$ cat config.mk
export PLATFORM = asap7
export DESIGN_NAME = mage_cfg_loader
export DESIGN_NICKNAME = d
export VERILOG_FILES = /design/src/rtl/mage_reg_pkg.sv /design/src/rtl/mage_cfg_loader.sv
export SDC_FILE = /design/constraint.sdc
export NUM_CORES = 1
export LEC_CHECK = 0
export BUFFER_PORTS_ARGS = -buffer_cell BUFx2_ASAP7_75t_R
export CORE_ASPECT_RATIO = 0.7
export CORE_MARGIN = 1.5
export CORE_UTILIZATION = 50
export CORNER = WC
export DETAILED_ROUTE_END_ITERATION = 8
export PLACE_DENSITY_LB_ADDON = 0.08
export SLEW_MARGIN = 20
export SYNTH_ARGS = -nofsm -noshare
export SYNTH_HDL_FRONTEND = slang
export SYNTH_SLANG_ARGS = --single-unit
$ cat constraint.sdc
# times in ps, capacitances in fF
create_clock -name clk_i -period 610 [get_ports clk_i]
set_input_delay 183 -clock clk_i [delete_from_list [all_inputs] [get_ports clk_i]]
set_output_delay 183 -clock clk_i [all_outputs]
set_load 0.5 [all_outputs]
$ cat src/rtl/mage_reg_pkg.sv
// Register-bus request/response types shared by the Mage register file and its initiators.
package mage_reg_pkg;

    typedef struct packed {
        logic [31:0] addr;
        logic        write;
        logic [31:0] wdata;
        logic [3:0]  wstrb;
        logic        valid;
    } reg_req_t;

    typedef struct packed {
        logic [31:0] rdata;
        logic        error;
        logic        ready;
    } reg_rsp_t;

endpackage

$ cat src/rtl/mage_cfg_loader.sv
// Streams header-framed config bursts into the Mage register file, with optional
// read-back verification, bus-wait timeout and a classified error report.
module mage_cfg_loader
    import mage_reg_pkg::*;
#(
    parameter logic [31:0] BASE_ADDR      = 32'h0000_0000,
    parameter int          TIMEOUT_CYCLES = 256
) (
    input  logic        clk_i,
    input  logic        rst_n_i,
    input  logic        start_i,
    input  logic        verify_en_i,
    input  logic        cfg_valid_i,
    output logic        cfg_ready_o,
    input  logic [31:0] cfg_data_i,
    output reg_req_t    reg_req_o,
    input  reg_rsp_t    reg_rsp_i,
    output logic        busy_o,
    output logic        done_o,
    output logic [1:0]  err_code_o,
    output logic [31:0] err_addr_o,
    output logic [15:0] words_o
);

    typedef enum logic [2:0] {
        ST_IDLE = 3'd0,
        ST_HDR  = 3'd1,
        ST_LOAD = 3'd2,
        ST_WR   = 3'd3,
        ST_RD   = 3'd4,
        ST_FIN  = 3'd5
    } state_t;

    localparam int                WAIT_W    = $clog2(TIMEOUT_CYCLES) + 1;
    // Abort decision is taken on the edge where the counter would reach TIMEOUT_CYCLES-1.
    localparam logic [WAIT_W-1:0] WAIT_LAST = WAIT_W'(TIMEOUT_CYCLES - 2);

    localparam logic [1:0] ERR_BUS     = 2'd1;
    localparam logic [1:0] ERR_VERIFY  = 2'd2;
    localparam logic [1:0] ERR_TIMEOUT = 2'd3;

    function automatic logic [31:0] word_addr(input logic [15:0] off, input logic [15:0] idx);
        word_addr = BASE_ADDR + {16'h0000, off} + {14'h0000, idx, 2'b00};
    endfunction

    state_t            state_r;
    state_t            state_next_s;
    logic [15:0]       cnt_r;
    logic [15:0]       off_r;
    logic [15:0]       idx_r;
    logic [31:0]       wdata_r;
    logic [31:0]       addr_r;
    logic              write_r;
    logic              valid_r;
    logic              cfg_ready_r;
    logic              busy_r;
    logic              done_r;
    logic              verify_r;
    logic [1:0]        err_code_r;
    logic [31:0]       err_addr_r;
    logic [15:0]       words_r;
    logic [WAIT_W-1:0] wait_r;

    logic              hs_s;
    logic              last_s;
    logic              commit_s;
    logic              err_set_s;
    logic [1:0]        err_val_s;

    assign hs_s   = cfg_valid_i & cfg_ready_r;
    assign last_s = (idx_r == (cnt_r - 16'd1));

    // Next-state and event decode for the burst sequencer.
    always_comb begin
        state_next_s = state_r;
        commit_s     = 1'b0;
        err_set_s    = 1'b0;
        err_val_s    = 2'd0;
        case (state_r)
            ST_IDLE: begin
                if (start_i) state_next_s = ST_HDR;
                else         state_next_s = ST_IDLE;
            end
            ST_HDR: begin
                if (hs_s) begin
                    if (cfg_data_i[31:16] == 16'd0) state_next_s = ST_FIN;
                    else                            state_next_s = ST_LOAD;
                end else begin
                    state_next_s = ST_HDR;
                end
            end
            ST_LOAD: begin
                if (hs_s) state_next_s = ST_WR;
                else      state_next_s = ST_LOAD;
            end
            ST_WR, ST_RD: begin
                if (reg_rsp_i.ready) begin
                    if (reg_rsp_i.error) begin
                        err_set_s    = 1'b1;
                        err_val_s    = ERR_BUS;
                        state_next_s = ST_FIN;
                    end else if ((state_r == ST_WR) && verify_r) begin
                        state_next_s = ST_RD;
                    end else if ((state_r == ST_RD) && (reg_rsp_i.rdata != wdata_r)) begin
                        err_set_s    = 1'b1;
                        err_val_s    = ERR_VERIFY;
                        state_next_s = ST_FIN;
                    end else begin
                        commit_s     = 1'b1;
                        state_next_s = last_s ? ST_FIN : ST_LOAD;
                    end
                end else if (wait_r == WAIT_LAST) begin
                    err_set_s    = 1'b1;
                    err_val_s    = ERR_TIMEOUT;
                    state_next_s = ST_FIN;
                end else begin
                    state_next_s = state_r;
                end
            end
            ST_FIN:  state_next_s = ST_IDLE;
            default: state_next_s = ST_IDLE;
        endcase
    end

    // Sequencer state register.
    always_ff @(posedge clk_i or negedge rst_n_i) begin
        if (!rst_n_i) state_r <= ST_IDLE;
        else          state_r <= state_next_s;
    end

    // Datapath, status and registered bus/stream outputs (decoded from the next state).
    always_ff @(posedge clk_i or negedge rst_n_i) begin
        if (!rst_n_i) begin
            cnt_r       <= 16'd0;
            off_r       <= 16'd0;
            idx_r       <= 16'd0;
            wdata_r     <= 32'd0;
            addr_r      <= 32'd0;
            write_r     <= 1'b0;
            valid_r     <= 1'b0;
            cfg_ready_r <= 1'b0;
            busy_r      <= 1'b0;
            done_r      <= 1'b0;
            verify_r    <= 1'b0;
            err_code_r  <= 2'd0;
            err_addr_r  <= 32'd0;
            words_r     <= 16'd0;
            wait_r      <= '0;
        end else begin
            valid_r     <= (state_next_s == ST_WR) || (state_next_s == ST_RD);
            write_r     <= (state_next_s == ST_WR);
            cfg_ready_r <= (state_next_s == ST_HDR) || (state_next_s == ST_LOAD);
            busy_r      <= (state_next_s == ST_HDR) || (state_next_s == ST_LOAD) ||
                           (state_next_s == ST_WR)  || (state_next_s == ST_RD);
            done_r      <= (state_next_s == ST_FIN);

            if (valid_r && !reg_rsp_i.ready) wait_r <= wait_r + WAIT_W'(1);
            else                             wait_r <= '0;

            if ((state_r == ST_IDLE) && start_i) begin
                err_code_r <= 2'd0;
                err_addr_r <= 32'd0;
                words_r    <= 16'd0;
                idx_r      <= 16'd0;
                verify_r   <= verify_en_i;
            end
            if ((state_r == ST_HDR) && hs_s) begin
                cnt_r <= cfg_data_i[31:16];
                off_r <= {cfg_data_i[15:2], 2'b00};
            end
            if ((state_r == ST_LOAD) && hs_s) begin
                wdata_r <= cfg_data_i;
                addr_r  <= word_addr(off_r, idx_r);
            end
            if (err_set_s) begin
                err_code_r <= err_val_s;
                err_addr_r <= addr_r;
            end
            if (commit_s) begin
                if (words_r != 16'hFFFF) words_r <= words_r + 16'd1;
                idx_r <= idx_r + 16'd1;
            end
        end
    end

    assign reg_req_o = '{addr: addr_r, write: write_r, wdata: wdata_r, wstrb: 4'hF, valid: valid_r};

    assign cfg_ready_o = cfg_ready_r;
    assign busy_o      = busy_r;
    assign done_o      = done_r;
    assign err_code_o  = err_code_r;
    assign err_addr_o  = err_addr_r;
    assign words_o     = words_r;

endmodule

==> results of run 1 <==
what timing repair did:
item | CTS | global route
pin swaps | 7 | 5
setup buffers | 5 | 9
gates resized for setup | 3 | 8
setup endpoints to repair | 8 | 16
power groups by stage:
stage | registers [µW] | clock network (µW) | logic (µW)
after global placement | 408 | 0 | 622
after detailed placement | 407 | 0 | 629
after global routing | 411 | 212 | 670
after floorplan | 391 | 0 | 500
after CTS | 404 | 205 | 633
final | 405 | 203 | 636
worst max-delay path, cell delays in order (launching register included):
cell         delay [ps]
DFFASRHQNx1         102
NOR2x2               26
FAx1                 42
INVx1                30
FAx1                 35
BUFx3                41
AOI22x1              21
AO221x1              56
AO21x1               42
AO21x1               38
AO221x1              55
NAND2x1              22
MAJx2                37
XNOR2x2              53
AO21x1               30
cell usage after synthesis, types with 12 or more instances:
cell,instances
AND2x2,53
AND3x1,38
AND4x1,15
AO21x1,99
BUFx2,91
DFFASRHQNx1,148
INVx1,124
NAND2x1,38
NOR2x1,35
OA211x2,12
OA21x2,33
OAI21x1,47
OR2x2,15
OR3x1,42
OR4x1,15
XNOR2x2,28
XOR2x2,49
sequential cells by signal (all words and copies together) (netlist names):
register / flops
words_o: 16
cnt_r: 16
addr_r: 17
off_r: 14
state_r: 3
idx_r: 16
cfg_ready_o: 1
valid_r: 1
wdata_r: 32
busy_o: 1
err_code_o: 2
write_r: 1
err_addr_o: 17
verify_r: 1
done_o: 1
wait_r: 9
per-stage QoR:
step           setup WS, ps  power (µW)  cell area, µm²
4_1_cts               -31.3        1240             159
6_report              -33.3        1240             160
5_1_grt               -54.8        1290             160
3_5_place_dp          -86.5        1040             153
3_3_place_gp          -77.8        1030             153
2_1_floorplan         -45.5         891             138
final cells by class:
cell class,count,share of cell area
multi-input cells,573,0.388
clock buffers,24,0.0270
inverters,124,0.0340
flip-flops and latches,148,0.351
repair buffers,267,0.129
well taps,98,0.0179
clock inverters,7,0.00356
tie cells,182,0.0498
cells in the final DEF, fill, tap and decap left out, types with 13 or more instances in the layout:
cell type and count:
AND2x2 53, AND3x1 37, AO21x1 97, BUFx10 17
BUFx2 245, BUFx3 13, DFFASRHQNx1 148, INVx1 123
NAND2x1 37, NOR2x1 34, OA21x2 33, OAI21x1 47
OR2x2 15, OR3x1 42, OR4x1 15, TIEHIx1 152
TIELOx1 30, XNOR2x2 28, XOR2x2 49
cells by family (layout without fill, tap and decap cells):
group | Yosys count | after routing | synth area share
AOI/OAI and AO/OA | 220 | 220 | 0.179
xor gates and xnor gates | 77 | 77 | 0.0950
adders and majority gates | 8 | 8 | 0.00919
buffers and inverters | 217 | 422 | 0.0945
DFF | 148 | 148 | 0.431
other | 2 | 182 | 0.000673
and+or+nand+nor | 268 | 268 | 0.190
layer usage:
layer,part of all wire,vias to the layer above,track usage
M7,0,-,0
M6,0,0,0
M5,0.035,2,0.0244
M4,0.14,126,0.0523
M3,0.41,663,0.158
M2,0.42,5292,0.248
M1,-,3616,-
worst paths after layout:
path                       depth (start not counted)  startpoint            end  slack [ps]
min in group clk_i                                 1   addr_r[4]  err_addr_o[4]          76
max in group asynchronous                          3     rst_n_i       idx_r[5]         352
setup reg to reg                                  14    off_r[2]     addr_r[15]         -33
hold / removal                                     1     rst_n_i     wdata_r[6]          55
hold reg to reg                                    1   addr_r[4]  err_addr_o[4]          76
setup / recovery                                  14    off_r[2]     addr_r[15]         -33
==> out/metrics.yaml, run 1 <==
outcome: "complete, but fails checks"
failed_checks: "negative setup slack"
yosysWarnings: 1
switching_share: 0.348
chipHeight_um: 16.5
grt_max_degree: 82
setup_slack_ps: -33.3
crit_path_start_kind: "flip-flop"
final.fill_count: 1447
syn_area_um2: 130
min_period_over_period: 1.05
grt_pass1_wl_um: 4530
route.m3.wl_um: 1220
yosysSeqAreaShare: 0.431
power_density_nw_per_um2: 7770
fin_tns_setup_ps: -63.4
final-instance-count-excl-fill: 1423
worstPathRequired_ps: 724
core_um2: 254
hp-class: "in -> async"
wl_per_cell_um: 2.10
worst_slew_pin_slew_ps: 194
htreeDepth: 4
diodes: 0
setup_violations: 4
seq_area_um2: 56.1
placedCellCount: 1378
clockBufferDepth: 2
m4_length_um: 413
slew_headroom: 0.394
port_buffers: 159
worstSetupPathType: "reg -> reg"
maxCapViolations: 0
slew_viol_final: 0
synth.area.top_cells: "DFFASRHQNx1 (43%), AO21x1 (6.7%), XOR2x2 (6.0%)"
totalWireLength_um: 2990
multiInputGateArea_um2: 62.0
wl_m2_um: 1260
rows: 49
die_area_um2: 367
p_seq_frac: 0.325
yosysTopAreaCell: "DFFASRHQNx1"
end_kind: "flip-flop"
rsz0062_at_grt: "yes"
area_growth_pct: 22.9
avgSynthCellArea_um2: 0.138
clk_pin_slew_ps: 24
cts_buffers: 17
dr.first_iter.drc_count: 172
p_sw_uw: 433
final_antenna_net_count: 0
grt_pass1_vias: 8416
cts_tree: "done"
p_comb_frac: 0.511
synth-seq-cells: 148
pwr-share-clk: 0.163
peakVddDrop_uv: 2440
routabilityCongestion: 0.581
grt_usage: 0.0973
synthCells: 940
drive_above_1_share: 0.388
clock-sinks: 148
finalCoreUtilization: 0.629
via_per_inst: 6.82
cts-root-buf: "BUFx4"
arrival_ps: 757
clk_latency_ps: 126
fmax_mhz: 1550
hold_viol: 0
netlist.area_leader.share: 0.431
fin_nets: 1386
finClkSkew_ps: 8.21
whs_ps: 54.8
vias: 9699
dr.pass1.iters: 3
ys.flop_type: "DFFASRHQNx1"
hold_buffers: 0
post-dp-hpwl_um: 2330
synthArstFlopShare: 1.00
critPathMaxFanout: 3
p_leak_uw: 1.68
period_minus_slack_ps: 643
p_int_uw: 809
die_w_um: 22.3
ios: 194
overflow: 0
drc: 0
yosys.cell_types.count: 40
start_util: 0.511
(Power assumes the default switching activity.)
==> run 2, diff against run 1 <==
Settings changed: TNS_END_PERCENT from default to 20.
==> run 2 against run 1 <==
The flow still finishes with violations (negative setup slack). Power hardly changed. Die area stayed put. Via count is 0.82% lower. Critical endpoint unchanged.
==> out/metrics.yaml, run 2 (synthesis results as in run 1) <==
outcome: "complete, but fails checks"
failed_checks: "negative setup slack"
fmax_mhz: 1540
clk_pin_slew_ps: 23
grt_pass1_wl_um: 4630
dr.first_iter.drc_count: 248
worstPathRequired_ps: 723
die_w_um: 22.3
diodes: 0
min_period_over_period: 1.06
die_area_um2: 367
final_antenna_net_count: 0
cp_slowest_stage_delay_ps: 91
period_minus_slack_ps: 648
crit_family: "compound AO/OA/AOI/OAI gates"
crit_slowest_cell: "DFFASRHQNx1"
critical_path_depth: 13
clk_latency_ps: 125
hold_buffers: 0
worst_path_most_repeated_cell: "AO21x1"
rows: 49
cts_buffers: 17
clockBufferDepth: 2
worstSetupPathType: "reg -> reg"
vias: 9619
totalWireLength_um: 2980
routabilityCongestion: 0.571
slew_headroom: 0.437
peakVddDrop_uv: 2350
finClkSkew_ps: 8.56
rsz0062_at_grt: "yes"
setup_violations: 4
crit_path_start_kind: "flip-flop"
final_common_cell: "BUFx2"
end_kind: "flip-flop"
overflow: 0
worst_slew_pin_slew_ps: 180
ios: 194
slew_viol_final: 0
drc: 0
final.fill_count: 1466
port_buffers: 159
final_cell_mix: "BUFx2 (247), TIEHIx1 (152), DFFASRHQNx1 (148)"
cts_tree: "done"
clock-sinks: 148
htreeDepth: 4
largest_register: "wdata_r"
start_util: 0.511
setup_slack_ps: -37.6
area_growth_pct: 22.6
arrival_ps: 761
post-dp-hpwl_um: 2360
core_um2: 254
hp-class: "in -> async"
cts-root-buf: "BUFx4"
fin_nets: 1385
power_density_nw_per_um2: 7800
crit_path_cell_trace: "NOR2x1 > FAx1 > INVx1 > FAx1 > AOI22x1 > AO221x1 > AO21x1 > AO21x1 > AO221x1 > NAND2x1 > MAJx2 > XNOR2x2 > AO21x1"
grt_max_degree: 60
reg2reg_depth: 13
p_total_uw: 1240
finalCoreUtilization: 0.627
wl_per_cell_um: 2.10
maxCapViolations: 0
hold_viol: 0
place_ws_ps: -93.7
cp_num_buf_inv: 1
chipHeight_um: 16.5
dr.pass1.iters: 3
whs_ps: 63.7
p_leak_uw: 1.68
via_per_inst: 6.77
grt_usage: 0.0984
drive_above_1_share: 0.385
largest_register_ffs: 32
grt_pass1_vias: 8647
critPathMaxFanout: 3
run 2: cell count changes in the layout (fill, tap and decap cells not counted), sizes merged:
cell | before | now
BUF | 291 | 290
INV | 131 | 130
run 2: repair_timing:
item | CTS | global route
endpoints found under the setup margin | 5 | 33
setup buffers | 0 | 7
resized for setup | 2 | 8
pin swaps | 3 | 15
run 2: power breakdown:
group          total [µW]  switching (µW)  leakage (µW)  internal, µW
Clock                 205            85.9        0.0975           119
Combinational         633             265          1.26           366
Sequential            405            81.3         0.317           323
run 2: layout make-up:
type,instances,area (µm²),share of cell area
clock buffer,24,4.40,0.0276
clock inverter,6,0.510,0.00320
inverter,124,5.44,0.0341
multi-input combinational,573,61.8,0.387
sequential,148,56.1,0.352
tap,98,2.86,0.0179
tie,182,7.96,0.0499
timing repair buffer,266,20.4,0.128
run 2: path summary, 6_finish.rpt:
path                            endpoint      start  slack, ps
min                           wdata_r[9]    rst_n_i         64
max in group asynchronous       idx_r[5]    rst_n_i        369
min reg2reg                err_addr_o[4]  addr_r[4]         77
max                           addr_r[15]   off_r[2]        -38
max reg2reg                   addr_r[15]   off_r[2]        -38
min in group clk_i         err_addr_o[4]  addr_r[4]         77
run 2: metal layers:
metal / track usage / vias to the layer above / wire length (µm) / share of wire
M1: - / 3614 / - / -
M2: 0.246 / 5281 / 1270 / 0.43
M3: 0.162 / 612 / 1200 / 0.40
M4: 0.0540 / 112 / 395 / 0.13
M5: 0.0255 / 0 / 111 / 0.037
M6: 0 / 0 / 0 / 0
M7: 0 / - / 0 / 0
run 2: metrics by stage:
step,setup TNS [ps],area (µm²),cells
floorplan,-1127,138,1120
global placement,-3778,154,1385
detailed placement,-4149,154,1385
CTS,-78.1,159,1415
global route,-182,159,1421
finish,-93.0,159,1421
==> run 3, diff against run 2 <==
Settings changed: PLACE_DENSITY from default to 0.88, PLACE_DENSITY_LB_ADDON 0.08 to default.
==> run 3 against run 2 <==
The flow still finishes with violations (negative setup slack). Core utilization about the same. Via count increased by 1.2%. Largest cell class unchanged. Power increased by 0.53%. Clock-buffer cell count increased by 3. Critical path depth unchanged. Non-clock buffer count decreased by 9. Cell area barely moved. Final cell count is 0.49% lower. Clock skew decreased by 0.67 ps. Largest power group unchanged. Register-to-register slack gained 4 ps. Clock power is 5% higher.
==> out/metrics.yaml, run 3 (synthesis results as in run 1) <==
cts_buffers: 17
p_seq_frac: 0.327
grt_usage: 0.0979
place_ws_ps: -90.3
power_density_nw_per_um2: 7850
overflow: 0
switching_share: 0.349
hp-class: "in -> async"
setup_slack_ps: -34.0
post_dp_cell_area_um2: 153
m4_length_um: 546
final_common_cell: "BUFx2"
fmax_mhz: 1550
routabilityCongestion: 0.587
rows: 49
fin_area_um2: 159
r2r_end: "addr_r[15]"
crit_path_start_kind: "flip-flop"
totalWireLength_um: 2980
period_minus_slack_ps: 644
ff2ff_setup_slack_ps: -34
start_util: 0.511
wl_m2_um: 1060
worst_slew_pin_slew_ps: 185
critPathMaxFanout: 3
p_comb_frac: 0.501
p_int_uw: 812
outcome: "complete, but fails checks"
core_um2: 254
end_kind: "flip-flop"
area_growth_pct: 22.5
clock-sinks: 148
arrival_ps: 765
slew_headroom: 0.420
die_w_um: 22.3
finalCoreUtilization: 0.626
drc: 0
dr.pass1.iters: 4
pwr-share-clk: 0.172
reg2reg_depth: 13
clk_pin_slew_ps: 24
drive_above_1_share: 0.379
r2r-start: "idx_r[0]"
port_buffers: 159
setup_violations: 5
largest_register_ffs: 32
chipHeight_um: 16.5
diodes: 0
worstPathRequired_ps: 731
placedCellCount: 1378
vias: 9733
largest_register: "wdata_r"
die_area_um2: 367
rsz0062_at_grt: "yes"
clk_latency_ps: 126
finClkSkew_ps: 7.89
slew_viol_final: 0
final-instance-count-excl-fill: 1414
grt_pass1_wl_um: 4580
final_antenna_net_count: 0
clockBufferDepth: 2
ios: 194
min_period_over_period: 1.06
dr.first_iter.drc_count: 243
final.fill_count: 1302
p_total_uw: 1250
cts_tree: "done"
p_sw_uw: 436
wl_per_cell_um: 2.11
peakVddDrop_uv: 2600
route.m3.wl_um: 1280
maxCapViolations: 0
final_cell_mix: "BUFx2 (238), TIEHIx1 (152), DFFASRHQNx1 (148)"
p_leak_uw: 1.67
worstSetupPathType: "reg -> reg"
grt_pass1_vias: 8750
cts-root-buf: "BUFx4"
via_per_inst: 6.88
failed_checks: "negative setup slack"
post-dp-hpwl_um: 2370
fin_nets: 1376
grt_max_degree: 84
hold_buffers: 0
hold_viol: 0
htreeDepth: 4
-- run 3: how the worst max path moves through the flow --
stage / startpoint / to / slack, ps / cells after the start
after floorplan: words_o[3] / words_o[11] / -46 / 10
after global placement: reg_rsp_i[6] / busy_o / -82 / 11
after detailed placement: reg_rsp_i[6] / busy_o / -90 / 11
after CTS: idx_r[0] / addr_r[17] / -28 / 12
after global routing: idx_r[0] / addr_r[15] / -54 / 13
final: idx_r[0] / addr_r[15] / -34 / 13
-- run 3: cell type report --
type | instances | area (µm²) | share of cell area
tap | 98 | 2.86 | 0.0179
clock inverter | 5 | 0.423 | 0.00265
multi-input combinational | 573 | 61.6 | 0.387
inverter | 124 | 5.44 | 0.0341
clock buffer | 27 | 4.83 | 0.0303
sequential | 148 | 56.1 | 0.352
tie | 182 | 7.96 | 0.0500
timing repair buffer | 257 | 20.1 | 0.126
-- run 3: worst max-delay path, stage by stage (launching register included) --
cell and delay [ps]:
DFFASRHQNx1 97, NOR2x1 32, FAx1 47, INVx1 33, FAx1 64, AOI22x1 36, AO221x1 56, AO21x1 42
AO21x1 39, AO221x1 52, NAND2x1 20, MAJx2 36, XNOR2x2 52, AO21x1 30
-- run 3: through the flow --
| stage | TNS [ps] | hold WS [ps] |
|---|---|---|
| after floorplan | -1127 | 79.1 |
| after global placement | -3633 | 79.4 |
| after detailed placement | -4040 | 81.6 |
| after CTS | -68.7 | 75.3 |
| after global routing | -177 | 39.0 |
| final | -78.5 | 47.5 |
-- run 3: per-layer routing --
metal | up-vias | track usage
M1 | 3599 | -
M2 | 5203 | 0.226
M3 | 809 | 0.173
M4 | 120 | 0.0627
M5 | 2 | 0.0224
M6 | 0 | 0
M7 | - | 0
-- run 3: power groups by stage --
stage | clock (µW) | sequential [µW] | combinational (µW)
floorplan | 0 | 390 | 496
global placement | 0 | 408 | 611
detailed placement | 0 | 409 | 622
CTS | 216 | 407 | 624
global route | 224 | 413 | 657
finish | 215 | 408 | 626
-- run 3: what timing repair did --
| action | in CTS | in global routing |
|---|---|---|
| pin swaps | 2 | 4 |
| endpoints found under the setup margin | 7 | 16 |
| resized for setup | 3 | 3 |
| setup buffers | 0 | 2 |
